[src/rtl/fractal_sync_rx.sv]
// Receive datapath of a fractal synchronization node: samples requests from two
// child channels, buffers each in its own FIFO and merges them round-robin into
// one valid/ready stream, flagging per-channel overflow as pulse and sticky bit.

package fractal_sync_rx_pkg;

  localparam int unsigned PayloadW = 8;

  typedef struct packed {
    logic [PayloadW-1:0] payload;
    logic                sync;
  } fsync_req_t;

endpackage

module fractal_sync_rx #(
  parameter type         fsync_req_t = fractal_sync_rx_pkg::fsync_req_t,
  parameter logic        COMB_IN     = 1'b0,
  parameter int unsigned FIFO_DEPTH  = 2
) (
  input  logic       clk_i,
  input  logic       rst_ni,
  input  fsync_req_t ch0_req_i,
  input  fsync_req_t ch1_req_i,
  output fsync_req_t req_o,
  output logic       ch_o,
  output logic       valid_o,
  input  logic       ready_i,
  output logic       ch0_error_overflow_o,
  output logic       ch1_error_overflow_o,
  output logic [1:0] error_sticky_o,
  input  logic       clr_error_i,
  output logic       ch0_empty_o,
  output logic       ch1_empty_o
);

  localparam int unsigned NumCh = 2;
  localparam int unsigned PtrW  = (FIFO_DEPTH > 1) ? $clog2(FIFO_DEPTH) : 1;
  localparam int unsigned CntW  = $clog2(FIFO_DEPTH + 1);

  if (FIFO_DEPTH == 0) begin : g_depth_check
    $fatal(1, "fractal_sync_rx: FIFO_DEPTH must be greater than 0");
  end

  // Wrap-around pointer increment, valid for any depth (not only powers of 2)
  function automatic logic [PtrW-1:0] ptr_inc(input logic [PtrW-1:0] p);
    return (p == PtrW'(FIFO_DEPTH - 1)) ? '0 : p + PtrW'(1);
  endfunction

  fsync_req_t       in_req    [NumCh];
  fsync_req_t       push_data [NumCh];
  logic [NumCh-1:0] push;

  fsync_req_t       mem_q  [NumCh][FIFO_DEPTH];
  logic [PtrW-1:0]  wptr_q [NumCh];
  logic [PtrW-1:0]  rptr_q [NumCh];
  logic [CntW-1:0]  cnt_q  [NumCh];

  logic [NumCh-1:0] empty, full, pop, wr_en, ovf;
  logic [NumCh-1:0] sticky_q;
  logic             rr_q, lock_q, lock_ch_q;
  logic             gnt, valid, xfer;

  // Channel inputs gathered into an array for uniform per-channel handling
  always_comb begin
    in_req[0] = ch0_req_i;
    in_req[1] = ch1_req_i;
  end

  if (COMB_IN) begin : g_comb_in
    // Requests go straight from the inputs into the FIFOs
    always_comb begin
      for (int c = 0; c < NumCh; c++) begin
        push[c]      = in_req[c].sync;
        push_data[c] = in_req[c];
      end
    end
  end else begin : g_reg_in
    logic [NumCh-1:0] smp_push_q;
    fsync_req_t       smp_q [NumCh];

    // Input sample stage; payload register only loads on a valid request
    always_ff @(posedge clk_i or negedge rst_ni) begin
      if (!rst_ni) begin
        smp_push_q <= '0;
        for (int c = 0; c < NumCh; c++) smp_q[c] <= '0;
      end else begin
        for (int c = 0; c < NumCh; c++) begin
          smp_push_q[c] <= in_req[c].sync;
          if (in_req[c].sync) smp_q[c] <= in_req[c];
        end
      end
    end

    // Registered samples feed the FIFOs
    always_comb begin
      for (int c = 0; c < NumCh; c++) begin
        push[c]      = smp_push_q[c];
        push_data[c] = smp_q[c];
      end
    end
  end

  // FIFO occupancy status
  always_comb begin
    for (int c = 0; c < NumCh; c++) begin
      empty[c] = (cnt_q[c] == '0);
      full[c]  = (cnt_q[c] == CntW'(FIFO_DEPTH));
    end
  end

  // Round-robin grant, held on the stalled channel until the transfer completes
  always_comb begin
    valid = |(~empty);
    gnt   = 1'b0;
    if (lock_q) begin
      gnt = lock_ch_q;
    end else if (!empty[0] && !empty[1]) begin
      gnt = rr_q;
    end else if (!empty[1]) begin
      gnt = 1'b1;
    end
    xfer  = valid & ready_i;
    pop   = {xfer & gnt, xfer & ~gnt};
    wr_en = '0;
    ovf   = '0;
    for (int c = 0; c < NumCh; c++) begin
      wr_en[c] = push[c] & (~full[c] | pop[c]);
      ovf[c]   = push[c] & full[c] & ~pop[c];
    end
  end

  // FIFO pointers and occupancy counters
  always_ff @(posedge clk_i or negedge rst_ni) begin
    if (!rst_ni) begin
      for (int c = 0; c < NumCh; c++) begin
        wptr_q[c] <= '0;
        rptr_q[c] <= '0;
        cnt_q[c]  <= '0;
      end
    end else begin
      for (int c = 0; c < NumCh; c++) begin
        if (wr_en[c]) wptr_q[c] <= ptr_inc(wptr_q[c]);
        if (pop[c])   rptr_q[c] <= ptr_inc(rptr_q[c]);
        if (wr_en[c] && !pop[c]) begin
          cnt_q[c] <= cnt_q[c] + CntW'(1);
        end else if (pop[c] && !wr_en[c]) begin
          cnt_q[c] <= cnt_q[c] - CntW'(1);
        end
      end
    end
  end

  // FIFO storage; contents are don't-care while the counter says empty
  always_ff @(posedge clk_i) begin
    for (int c = 0; c < NumCh; c++) begin
      if (wr_en[c]) mem_q[c][wptr_q[c]] <= push_data[c];
    end
  end

  // Arbiter pointer, stall lock and sticky error flags
  always_ff @(posedge clk_i or negedge rst_ni) begin
    if (!rst_ni) begin
      rr_q      <= 1'b0;
      lock_q    <= 1'b0;
      lock_ch_q <= 1'b0;
      sticky_q  <= '0;
    end else begin
      if (xfer) rr_q <= ~gnt;
      lock_q    <= valid & ~ready_i;
      lock_ch_q <= gnt;
      sticky_q  <= (sticky_q & ~{NumCh{clr_error_i}}) | ovf;
    end
  end

  assign req_o                = valid ? mem_q[gnt][rptr_q[gnt]] : '0;
  assign ch_o                 = valid & gnt;
  assign valid_o              = valid;
  assign ch0_error_overflow_o = ovf[0];
  assign ch1_error_overflow_o = ovf[1];
  assign error_sticky_o       = sticky_q;
  assign ch0_empty_o          = empty[0];
  assign ch1_empty_o          = empty[1];

endmodule
[config.mk]
export PLATFORM = asap7
export DESIGN_NAME = fractal_sync_rx
export DESIGN_NICKNAME = d
export VERILOG_FILES = /design/src/rtl/fractal_sync_rx.sv
export SDC_FILE = /design/constraint.sdc
export NUM_CORES = 1
export LEC_CHECK = 0
export BUFFER_PORTS_ARGS = -buffer_cell BUFx2_ASAP7_75t_R
export CAP_MARGIN = 40
export CORE_MARGIN = 0.5
export CORE_UTILIZATION = 50
export CORNER = WC
export DETAILED_ROUTE_END_ITERATION = 8
export HOLD_SLACK_MARGIN = 2.0
export PLACE_DENSITY = 0.78
export SLEW_MARGIN = 20
export SYNTH_ARGS = -nofsm -noshare
export SYNTH_HDL_FRONTEND = slang
export SYNTH_SLANG_ARGS = --single-unit
[constraint.sdc]
# times in ps, capacitances in fF
create_clock -name clk_i -period 530 [get_ports clk_i]
set_input_delay 53 -clock clk_i [delete_from_list [all_inputs] [get_ports clk_i]]
set_output_delay 53 -clock clk_i [all_outputs]
set_load 10 [all_outputs]
==> results of run 1 <==
-- metal layers --
layer  track usage  wire [um]  part of all wire  vias to the layer above
M1               -          -                 -                     1353
M2           0.239        354              0.39                     1933
M3           0.180        443              0.49                      196
M4          0.0285         92              0.10                       27
M5          0.0274         18             0.020                        0
M6               0          0                 0                        0
M7               0          0                 0                        -
-- power groups by stage --
| stage | clock network, mW | logic [mW] | registers (mW) |
|---|---|---|---|
| floorplan | 0 | 0.339 | 0.222 |
| global placement | 0 | 0.379 | 0.231 |
| detailed placement | 0 | 0.383 | 0.231 |
| CTS | 0.0884 | 0.438 | 0.225 |
| global route | 0.0922 | 0.462 | 0.227 |
| finish | 0.0879 | 0.446 | 0.225 |
-- worst max-delay path, cell delays in order (launching register included) --
cell,delay [ps]
DFFASRHQNx1,117
NAND2x2,38
AO221x1,56
NAND2x2,27
BUFx6f,36
AND2x2,33
OA21x2,38
BUFx6f,35
-- flip-flops by register name (all words and copies together), names as in the netlist --
| name | flops |
|---|---|
| rr_q | 1 |
| g_reg_in.smp_q | 18 |
| lock_ch_q | 1 |
| error_sticky_o | 2 |
| lock_q | 1 |
| rptr_q | 2 |
| g_reg_in.smp_push_q | 2 |
| wptr_q | 2 |
| cnt_q | 4 |
| mem_q | 36 |
-- layout by cell type, fill, tap and decap left out, drive strengths merged --
master	Yosys	final
BUF	20	116
DFFHQN	36	36
DFFASRHQN	33	33
TIEHI	1	33
NOR2	30	30
AO21	29	29
AND2	28	28
INV	27	28
OA21	22	22
AOI21	18	18
AOI22	18	18
AND3	14	14
OA211	11	11
NAND2	11	11
AOI211	9	9
XNOR2	5	5
AND4	4	4
OR2	2	2
OR4	2	2
OAI21	2	2
AO22	2	2
OR3	2	2
AO221	1	1
AND5	1	1
OA31	1	1
AO32	1	1
XOR2	1	1
-- stage by stage --
stage,area [um2],std cells
6_report,61.3,532
5_1_grt,61.3,532
4_1_cts,60.2,523
3_5_place_dp,53.8,459
3_3_place_gp,53.8,459
2_1_floorplan,50.0,363
-- worst paths after layout --
kind	startpoint	to	slack (ps)
min in group asynchronous	rst_ni	g_reg_in.smp_q[3]	36
hold reg to reg	mem_q[1][16]	mem_q[1][16]	77
max in group asynchronous	rst_ni	lock_q	413
setup / recovery	cnt_q[2]	req_o[3]	-3
hold / removal	ch0_req_i[0]	g_reg_in.smp_push_q[0]	8
setup reg to reg	cnt_q[0]	mem_q[0][4]	28
-- layout make-up --
| type | instances | share of cell area |
|---|---|---|
| Inverter | 27 | 0.0202 |
| Tap cell | 72 | 0.0342 |
| Multi-Input combinational cell | 214 | 0.376 |
| Clock inverter | 1 | 0.00119 |
| Sequential cell | 69 | 0.375 |
| Timing Repair Buffer | 101 | 0.141 |
| Clock buffer | 15 | 0.0290 |
| Tie cell | 33 | 0.0235 |
-- cell families (layout without fill, tap and decap cells) --
| family | after synthesis | after routing | synth area share |
|---|---|---|---|
| xor gates and xnor gates | 6 | 6 | 0.0198 |
| buffers and inverters | 47 | 144 | 0.0570 |
| other | 1 | 33 | 0.000900 |
| DFF | 69 | 69 | 0.473 |
| AOI/OAI and AO/OA | 114 | 114 | 0.274 |
| and+or+nand+nor | 94 | 94 | 0.175 |
-- repair_timing --
| action | CTS | global route |
|---|---|---|
| resized for setup | 43 | 6 |
| pin swaps | 5 | 1 |
| hold buffers | 36 | 6 |
| setup buffers | 10 | 1 |
| endpoints found under the setup margin | 12 | 12 |
| cloned | 2 | 0 |
| endpoints found under the hold margin | 54 | 11 |
==> results_tabular.tex, run 1 <==
\begin{tabular}{lr}
\hline
Metric & Value \\
\hline
\multicolumn{2}{l}{\textbf{Timing}} \\
\quad Rel. slew slack & 0.416 \\
\quad RSZ-0062 raised after global routing & true \\
\quad Count of endpoints failing hold in the final timing report & 0 \\
\quad Slack of the critical path & -3.06 ps \\
\quad Worst slack on hold paths & 8.17 ps \\
\quad Shortest clock period the worst path allows after layout & 533 ps \\
\quad Final setup violation count & 7 \\
\quad Final worst path period share & 1.01 \\
\quad Clock skew after layout & 8.44 ps \\
\quad Slew at the pin closest to its max-slew limit & 187 ps \\
\quad Total count of max-transition violations in the final report & 0 \\
\quad Max frequency & 1880 MHz \\
\quad Final TNS setup & -11.9 ps \\
\multicolumn{2}{l}{\textbf{Cells and area}} \\
\quad Number of fill cells & 485 \\
\quad Final antenna diode count & 0 \\
\quad Multi-input gate area in the final layout & 23.0 um2 \\
\quad Final Core Density & 0.645 \\
\quad NumNets Final & 477 \\
\quad Area growth from synthesis to layout & 26.1\% \\
\quad Register cell area after layout & 23.0 um2 \\
\quad Ratio of cells with drive above 1 in the final layout & 0.426 \\
\multicolumn{2}{l}{\textbf{Logic synthesis}} \\
\quad Cells after Synth & 331 \\
\quad Most numerous cell types in the synthesized netlist & DFFHQNx1, DFFASRHQNx1, NOR2x1 \\
\quad Top post-synthesis cells by area & DFFASRHQNx1, DFFHQNx1, AOI22x1 \\
\quad Most numerous cell in the Yosys netlist & DFFHQNx1 \\
\quad Async set or reset register ratio after synthesis & 0.478 \\
\quad Part of the Yosys area used for sequential elements & 0.473 \\
\quad Library cell occupying the most area in the post-synthesis netlist & DFFASRHQNx1 \\
\quad Netlist area before placement & 48.6 um2 \\
\quad Syn avg cell area & 0.147 um2 \\
\quad Number of synthesized register bits & 69 \\
\quad Top cell type's share of synthesized area & 0.257 \\
\quad Number of library cell types mapped by synthesis & 32 \\
\quad Primary flip-flop cell chosen by synthesis mapping & DFFHQNx1 \\
\quad Warnings from Yosys & 1 \\
\multicolumn{2}{l}{\textbf{Setup path}} \\
\quad Arrival time reported for the critical path endpoint & 480 ps \\
\quad Critical path peak fanout & 6 \\
\quad Startpoint kind of the worst setup timing path & flop \\
\quad Worst Setup End Kind & output port \\
\quad Reg2reg path depth & 7 \\
\quad Required time worst endpoint & 477 ps \\
\quad Crit path kind & flop to output port \\
\multicolumn{2}{l}{\textbf{Global route}} \\
\quad Overall fraction of global-route tracks in use & 0.0963 \\
\quad Global route overflow & 0 \\
\quad Global-route wire length before repair & 1480 um \\
\quad Maximum number of pins on one net before global-route repair & 34 \\
\quad Via count of the first global-routing pass & 3183 \\
\multicolumn{2}{l}{\textbf{Flow run}} \\
\quad Number of max-cap violations & 0 \\
\multicolumn{2}{l}{\textbf{Place}} \\
\quad Gp weighted congestion & 0.545 \\
\quad Count of buffers inserted at the top-level ports & 38 \\
\quad Setup WS pre-CTS & 36.0 ps \\
\quad Detailed placement HPWL & 610 um \\
\multicolumn{2}{l}{\textbf{Pwr}} \\
\quad Internal cell power & 0.428 mW \\
\quad Share of total power in the clock network & 0.116 \\
\quad Total net switching power & 0.330 mW \\
\quad Standby leakage power & 629 nW \\
\quad Part of the power in registers & 0.296 \\
\quad Switching part of the total power & 0.435 \\
\quad Power Density & 12400 nW/um2 \\
\quad Power share of the combinational group & 0.588 \\
\quad Total power & 0.759 mW \\
\quad Maximum resistive drop on vdd & 7160 uV \\
\multicolumn{2}{l}{\textbf{Die}} \\
\quad Area of the core region & 95.0 um2 \\
\quad Row Count & 36 \\
\quad Initial standard-cell utilization of the core & 0.512 \\
\quad Number of ports placed on the die boundary & 39 \\
\quad Horizontal die dimension & 10.9 um \\
\quad Total Die Area & 118 um2 \\
\quad Die Height & 10.9 um \\
\multicolumn{2}{l}{\textbf{CTS}} \\
\quad Cts bufs inserted & 9 \\
\quad Total number of H-tree levels & 3 \\
\quad Insertion delay to the later sink of the worst-skew pair & 95 ps \\
\quad Library cell used as clock root buffer & BUFx2 \\
\quad Clock input transition at the sequential cells of the worst setup and hold paths & 51 ps \\
\quad CTS max path bufs & 2 \\
\quad TritonCTS clock tree & done \\
\quad Clock Sink Count & 69 \\
\multicolumn{2}{l}{\textbf{Worst hold path}} \\
\quad Classification of the worst-slack hold path & primary input to flop \\
\quad Min-Delay Path Depth & 2 \\
\multicolumn{2}{l}{\textbf{Run status}} \\
\quad Violated checks & negative setup slack \\
\quad Result of the run & complete, but fails checks \\
\multicolumn{2}{l}{\textbf{Drt}} \\
\quad Wire length per cell & 1.71 um \\
\quad Total number of vias & 3509 \\
\quad Remaining antenna violation count after routing & 0 \\
\quad First-pass detailed-route iteration total & 4 \\
\quad Post-detailed-route DRC marker count & 0 \\
\quad Starting DRC count in detailed routing & 92 \\
\quad Wirelength, routed & 909 um \\
\quad Vias per cell & 6.60 \\
\hline
\end{tabular}
Note: power is estimated with default switching activity, not from simulation.
==> run 2: changes to the inputs <==
--- a/config.mk
+++ b/config.mk
@@ -5,6 +5,7 @@
 export SDC_FILE = /design/constraint.sdc
 export NUM_CORES = 1
 export LEC_CHECK = 0
+export ABC_AREA = 1
 export BUFFER_PORTS_ARGS = -buffer_cell BUFx2_ASAP7_75t_R
 export CAP_MARGIN = 40
 export CORE_MARGIN = 0.5
==> constraint.sdc (replaced) <==
# times in ps, capacitances in fF
create_clock -name clk_i -period 680 [get_ports clk_i]
set_input_delay 68 -clock clk_i [delete_from_list [all_inputs] [get_ports clk_i]]
set_output_delay 68 -clock clk_i [all_outputs]
set_load 10 [all_outputs]
==> run 2 against run 1 <==
  * The flow now finishes without violations
  * Clock skew increased by 0.52 ps
  * Global-route usage fell by 0.38 points
  * Area after synthesis increased by 7.0%
  * Core utilization decreased by 4.4 points
  * Via count fell by 7.0%
  * Register-to-register slack gained 96 ps
  * Sequential share of layout area increased by 0.19 points
  * Largest power group unchanged
==> results_tabular.tex, run 2 <==
\begin{tabular}{lr}
\hline
Metric & Value \\
\hline
\multicolumn{2}{l}{\textbf{Pwr}} \\
\quad Standby leakage power & 570 nW (-9.4\%) \\
\quad Power Density & 8950 nW/um2 (-28\%) \\
\quad Total net switching power & 0.275 mW (-17\%) \\
\quad Part of the power in registers & 0.339 (+0.043) \\
\quad Internal cell power & 0.270 mW (-37\%) \\
\quad Maximum resistive drop on vdd & 6050 uV (-15\%) \\
\quad Share of total power in the clock network & 0.097 (-0.019) \\
\quad Power share of the combinational group & 0.564 (-0.024) \\
\quad Switching part of the total power & 0.504 (+0.0688) \\
\multicolumn{2}{l}{\textbf{Timing}} \\
\quad Final TNS setup & 0 ps (+11.9 ps) \\
\quad Shortest clock period the worst path allows after layout & 656 ps \\
\quad Worst slack on hold paths & 14.9 ps (+6.73 ps) \\
\quad Clock skew after layout & 8.97 ps (+0.521 ps) \\
\quad Slack of the critical path & 24.0 ps (+27.1 ps) \\
\quad Total count of max-transition violations in the final report & 0 (unchanged) \\
\quad Max frequency & 1520 MHz \\
\quad Count of endpoints failing hold in the final timing report & 0 (unchanged) \\
\quad Rel. slew slack & 0.304 (-0.112) \\
\quad Final worst path period share & 0.965 \\
\quad RSZ-0062 raised after global routing & false \\
\quad Final setup violation count & 0 (-7) \\
\quad Slew at the pin closest to its max-slew limit & 223 ps (+35.9 ps) \\
\multicolumn{2}{l}{\textbf{CTS}} \\
\quad Library cell used as clock root buffer & BUFx2 \\
\quad CTS max path bufs & 2 (unchanged) \\
\quad Total number of H-tree levels & 3 (unchanged) \\
\quad Clock Sink Count & 69 (unchanged) \\
\quad Clock input transition at the sequential cells of the worst setup and hold paths & 51 ps (about the same) \\
\quad Insertion delay to the later sink of the worst-skew pair & 97 ps (about the same) \\
\quad Cts bufs inserted & 9 (unchanged) \\
\quad TritonCTS clock tree & done \\
\multicolumn{2}{l}{\textbf{Logic synthesis}} \\
\quad Number of library cell types mapped by synthesis & 23 (-28\%) \\
\quad Top cell type's share of synthesized area & 0.241 (-0.0167) \\
\quad Most numerous cell types in the synthesized netlist & OAI21x1, NOR2x1, NAND3x1 \\
\quad Netlist area before placement & 52.0 um2 (+7.0\%) \\
\quad Async set or reset register ratio after synthesis & 0.478 (unchanged) \\
\quad Top post-synthesis cells by area & DFFASRHQNx1, DFFHQNx1, OAI21x1 \\
\quad Library cell occupying the most area in the post-synthesis netlist & DFFASRHQNx1 \\
\quad Cells after Synth & 355 (+7.3\%) \\
\quad Syn avg cell area & 0.146 um2 (-0.27\%) \\
\quad Post-synthesis adder-cell area fraction & 0 (unchanged) \\
\quad Warnings from Yosys & 1 (unchanged) \\
\quad Part of the Yosys area used for sequential elements & 0.443 (-0.0308) \\
\quad Primary flip-flop cell chosen by synthesis mapping & DFFHQNx1 \\
\quad Parity-gate share of the synthesized area counting xor and xnor cells & 0.0185 (-0.00129) \\
\quad Simple-gate share of the synthesized area & 0.245 (+0.0705) \\
\quad Main combinational cell family by area after synthesis & simple AND/OR/NAND/NOR gates \\
\quad Post-synthesis compound-gate area fraction & 0.227 (-0.0479) \\
\quad Most numerous cell in the Yosys netlist & OAI21x1 \\
\quad Number of synthesized register bits & 69 (unchanged) \\
\multicolumn{2}{l}{\textbf{Setup path}} \\
\quad Arrival time reported for the critical path endpoint & 588 ps (+108 ps) \\
\quad CP top delay family & buffers and inverters \\
\quad Required time worst endpoint & 612 ps (+135 ps) \\
\quad Startpoint kind of the worst setup timing path & flop \\
\quad Ordered cell list for the critical path & INVx2, OAI21x1, AOI21x1, BUFx2, NOR2x1, OAI21x1, AOI21x1, BUFx2 \\
\quad Crit path kind & flop to output port \\
\quad Critical path peak fanout & 10 (+4) \\
\quad Standard cell with the maximum stage delay on the critical path & DFFASRHQNx1 \\
\quad Sum of buffers and inverters on the critical path & 3 (+1) \\
\quad Largest incremental delay on the critical path & 136 ps (+19 ps) \\
\quad Worst Setup End Kind & output port \\
\multicolumn{2}{l}{\textbf{Drt}} \\
\quad Starting DRC count in detailed routing & 48 (-48\%) \\
\quad Vias per cell & 6.11 (-7.4\%) \\
\quad Length of routed M4 wiring & 60 um (-35\%) \\
\quad M2 wire length & 336 um (-5.1\%) \\
\quad Remaining antenna violation count after routing & 0 (unchanged) \\
\quad Wire length on M3 & 453 um (+2.3\%) \\
\quad Wirelength, routed & 872 um (-4.1\%) \\
\quad Total number of vias & 3263 (-7.0\%) \\
\quad Wire length per cell & 1.63 um (-4.4\%) \\
\quad First-pass detailed-route iteration total & 4 (unchanged) \\
\quad Post-detailed-route DRC marker count & 0 (unchanged) \\
\multicolumn{2}{l}{\textbf{Global route}} \\
\quad Via count of the first global-routing pass & 3151 (-1.0\%) \\
\quad Overall fraction of global-route tracks in use & 0.0925 (-0.00378) \\
\quad Global-route wire length before repair & 1430 um (-3.0\%) \\
\quad Global route overflow & 0 (unchanged) \\
\quad Maximum number of pins on one net before global-route repair & 23 (-32\%) \\
\multicolumn{2}{l}{\textbf{Place}} \\
\quad Detailed placement HPWL & 694 um (+14\%) \\
\quad Setup WS pre-CTS & 91.9 ps (+55.9 ps) \\
\quad Post-Place Cells & 488 (+6.3\%) \\
\quad Count of buffers inserted at the top-level ports & 38 (unchanged) \\
\quad Gp weighted congestion & 0.568 (+4.2\%) \\
\multicolumn{2}{l}{\textbf{Cells and area}} \\
\quad NumNets Final & 477 (unchanged) \\
\quad Number of fill cells & 551 (+14\%) \\
\quad Final antenna diode count & 0 (unchanged) \\
\quad Register cell area after layout & 23.0 um2 (unchanged) \\
\quad Top library cells by usage in the layout, fill and taps aside & BUFx2, OAI21x1, NOR2x1, NAND3x1, DFFHQNx1 \\
\quad Most frequent standard cell in the layout excluding fill and tap cells & BUFx2 \\
\quad Final Core Density & 0.601 (-0.0438) \\
\quad Count of placed standard cells in the final layout, fillers left out & 534 (+0.38\%) \\
\quad Max reg flops & 36 (unchanged) \\
\quad Multi-input gate area in the final layout & 25.5 um2 (+11\%) \\
\quad Area growth from synthesis to layout & 17.3\% \\
\quad Ratio of cells with drive above 1 in the final layout & 0.243 (-0.183) \\
\multicolumn{2}{l}{\textbf{Die}} \\
\quad Horizontal die dimension & 11.2 um (+3.1\%) \\
\quad Total Die Area & 125 um2 (+6.3\%) \\
\quad Row Count & 37 (+2.8\%) \\
\quad Initial standard-cell utilization of the core & 0.513 (+0.000983) \\
\quad Number of ports placed on the die boundary & 39 (unchanged) \\
\quad Area of the core region & 101 um2 (+6.8\%) \\
\quad Die Height & 11.2 um (+3.1\%) \\
\multicolumn{2}{l}{\textbf{Run status}} \\
\quad Result of the run & completed \\
\multicolumn{2}{l}{\textbf{Worst hold path}} \\
\quad Classification of the worst-slack hold path & primary input to async pin \\
\multicolumn{2}{l}{\textbf{Flow run}} \\
\quad Number of max-cap violations & 0 (unchanged) \\
\hline
\end{tabular}
run 2: changes by cell type after synthesis, moves of 5 or more:
cell      delta
AND2x2      -24
AND3x1      -13
AOI211x1     -9
AOI22x1     -18
INVx1        +9
NAND2x1     +12
NAND3x1     +38
NOR2x1      +12
OA211x2     -11
OA21x2      -22
OAI21x1     +58
XNOR2x2      -5
XOR2x2       +5
run 2: final cells by class:
class | instances | area share
tap | 74 | 0.0354
timing repair buffer | 77 | 0.0946
clock buffer | 15 | 0.0206
inverter | 39 | 0.0296
tie | 33 | 0.0237
multi-input combinational | 226 | 0.418
clock inverter | 1 | 0.00120
sequential | 69 | 0.377
run 2: final timing paths:
check	startpoint	endpoint	slack (ps)	cells after the start
setup / recovery	cnt_q[3]	req_o[1]	24	8
hold / removal	rst_ni	g_reg_in.smp_q[4]	15	3
setup reg to reg	cnt_q[2]	mem_q[0][3]	125	9
hold reg to reg	mem_q[1][8]	mem_q[1][8]	77	1
max in group asynchronous	rst_ni	g_reg_in.smp_q[9]	597	3
min in group clk_i	ch0_req_i[6]	g_reg_in.smp_q[15]	17	3
run 2: what timing repair did:
action	in CTS	in global routing
endpoints found under the setup margin	9	9
hold endpoints to repair	30	2
hold buffers	22	1
gates resized for setup	0	0
setup buffers	2	5
pin swaps	1	1
run 2: cells by family (layout without fill, tap and decap cells):
| logic type | Yosys count | after routing |
|---|---|---|
| AND/OR/NAND/NOR | 112 | 112 |
| AO/OA/AOI/OAI | 108 | 108 |
| flip-flops | 69 | 69 |
| buffers and inverters | 59 | 132 |
| XOR/XNOR | 6 | 6 |
| other | 1 | 33 |
run 2: worst register-to-register path, delay by kind of cell, from the launching register on:
family	cells	stage delay [ps]
buf+inv	3	183
simple gates	3	102
compound gates	3	137
flops	1	108
run 2: stage by stage:
| step | area, um2 | power (mW) |
|---|---|---|
| 2_1_floorplan | 53.4 | 0.444 |
| 3_3_place_gp | 57.4 | 0.484 |
| 3_5_place_dp | 57.4 | 0.488 |
| 4_1_cts | 60.6 | 0.543 |
| 5_1_grt | 61.0 | 0.565 |
| 6_report | 61.0 | 0.546 |
run 2: per-layer routing:
layer	global-route usage	part of all wire
M5	0.0306	0.024
M6	0	0
M3	0.190	0.52
M7	0	0
M2	0.206	0.39
M4	0.0257	0.069
run 2: power groups by stage:
stage	Clock, mW	Sequential, mW	Combinational (mW)
2_1_floorplan	0	0.176	0.267
3_5_place_dp	0	0.190	0.298
6_report	0.0530	0.185	0.308
3_3_place_gp	0	0.189	0.295
4_1_cts	0.0536	0.186	0.304
5_1_grt	0.0572	0.188	0.320
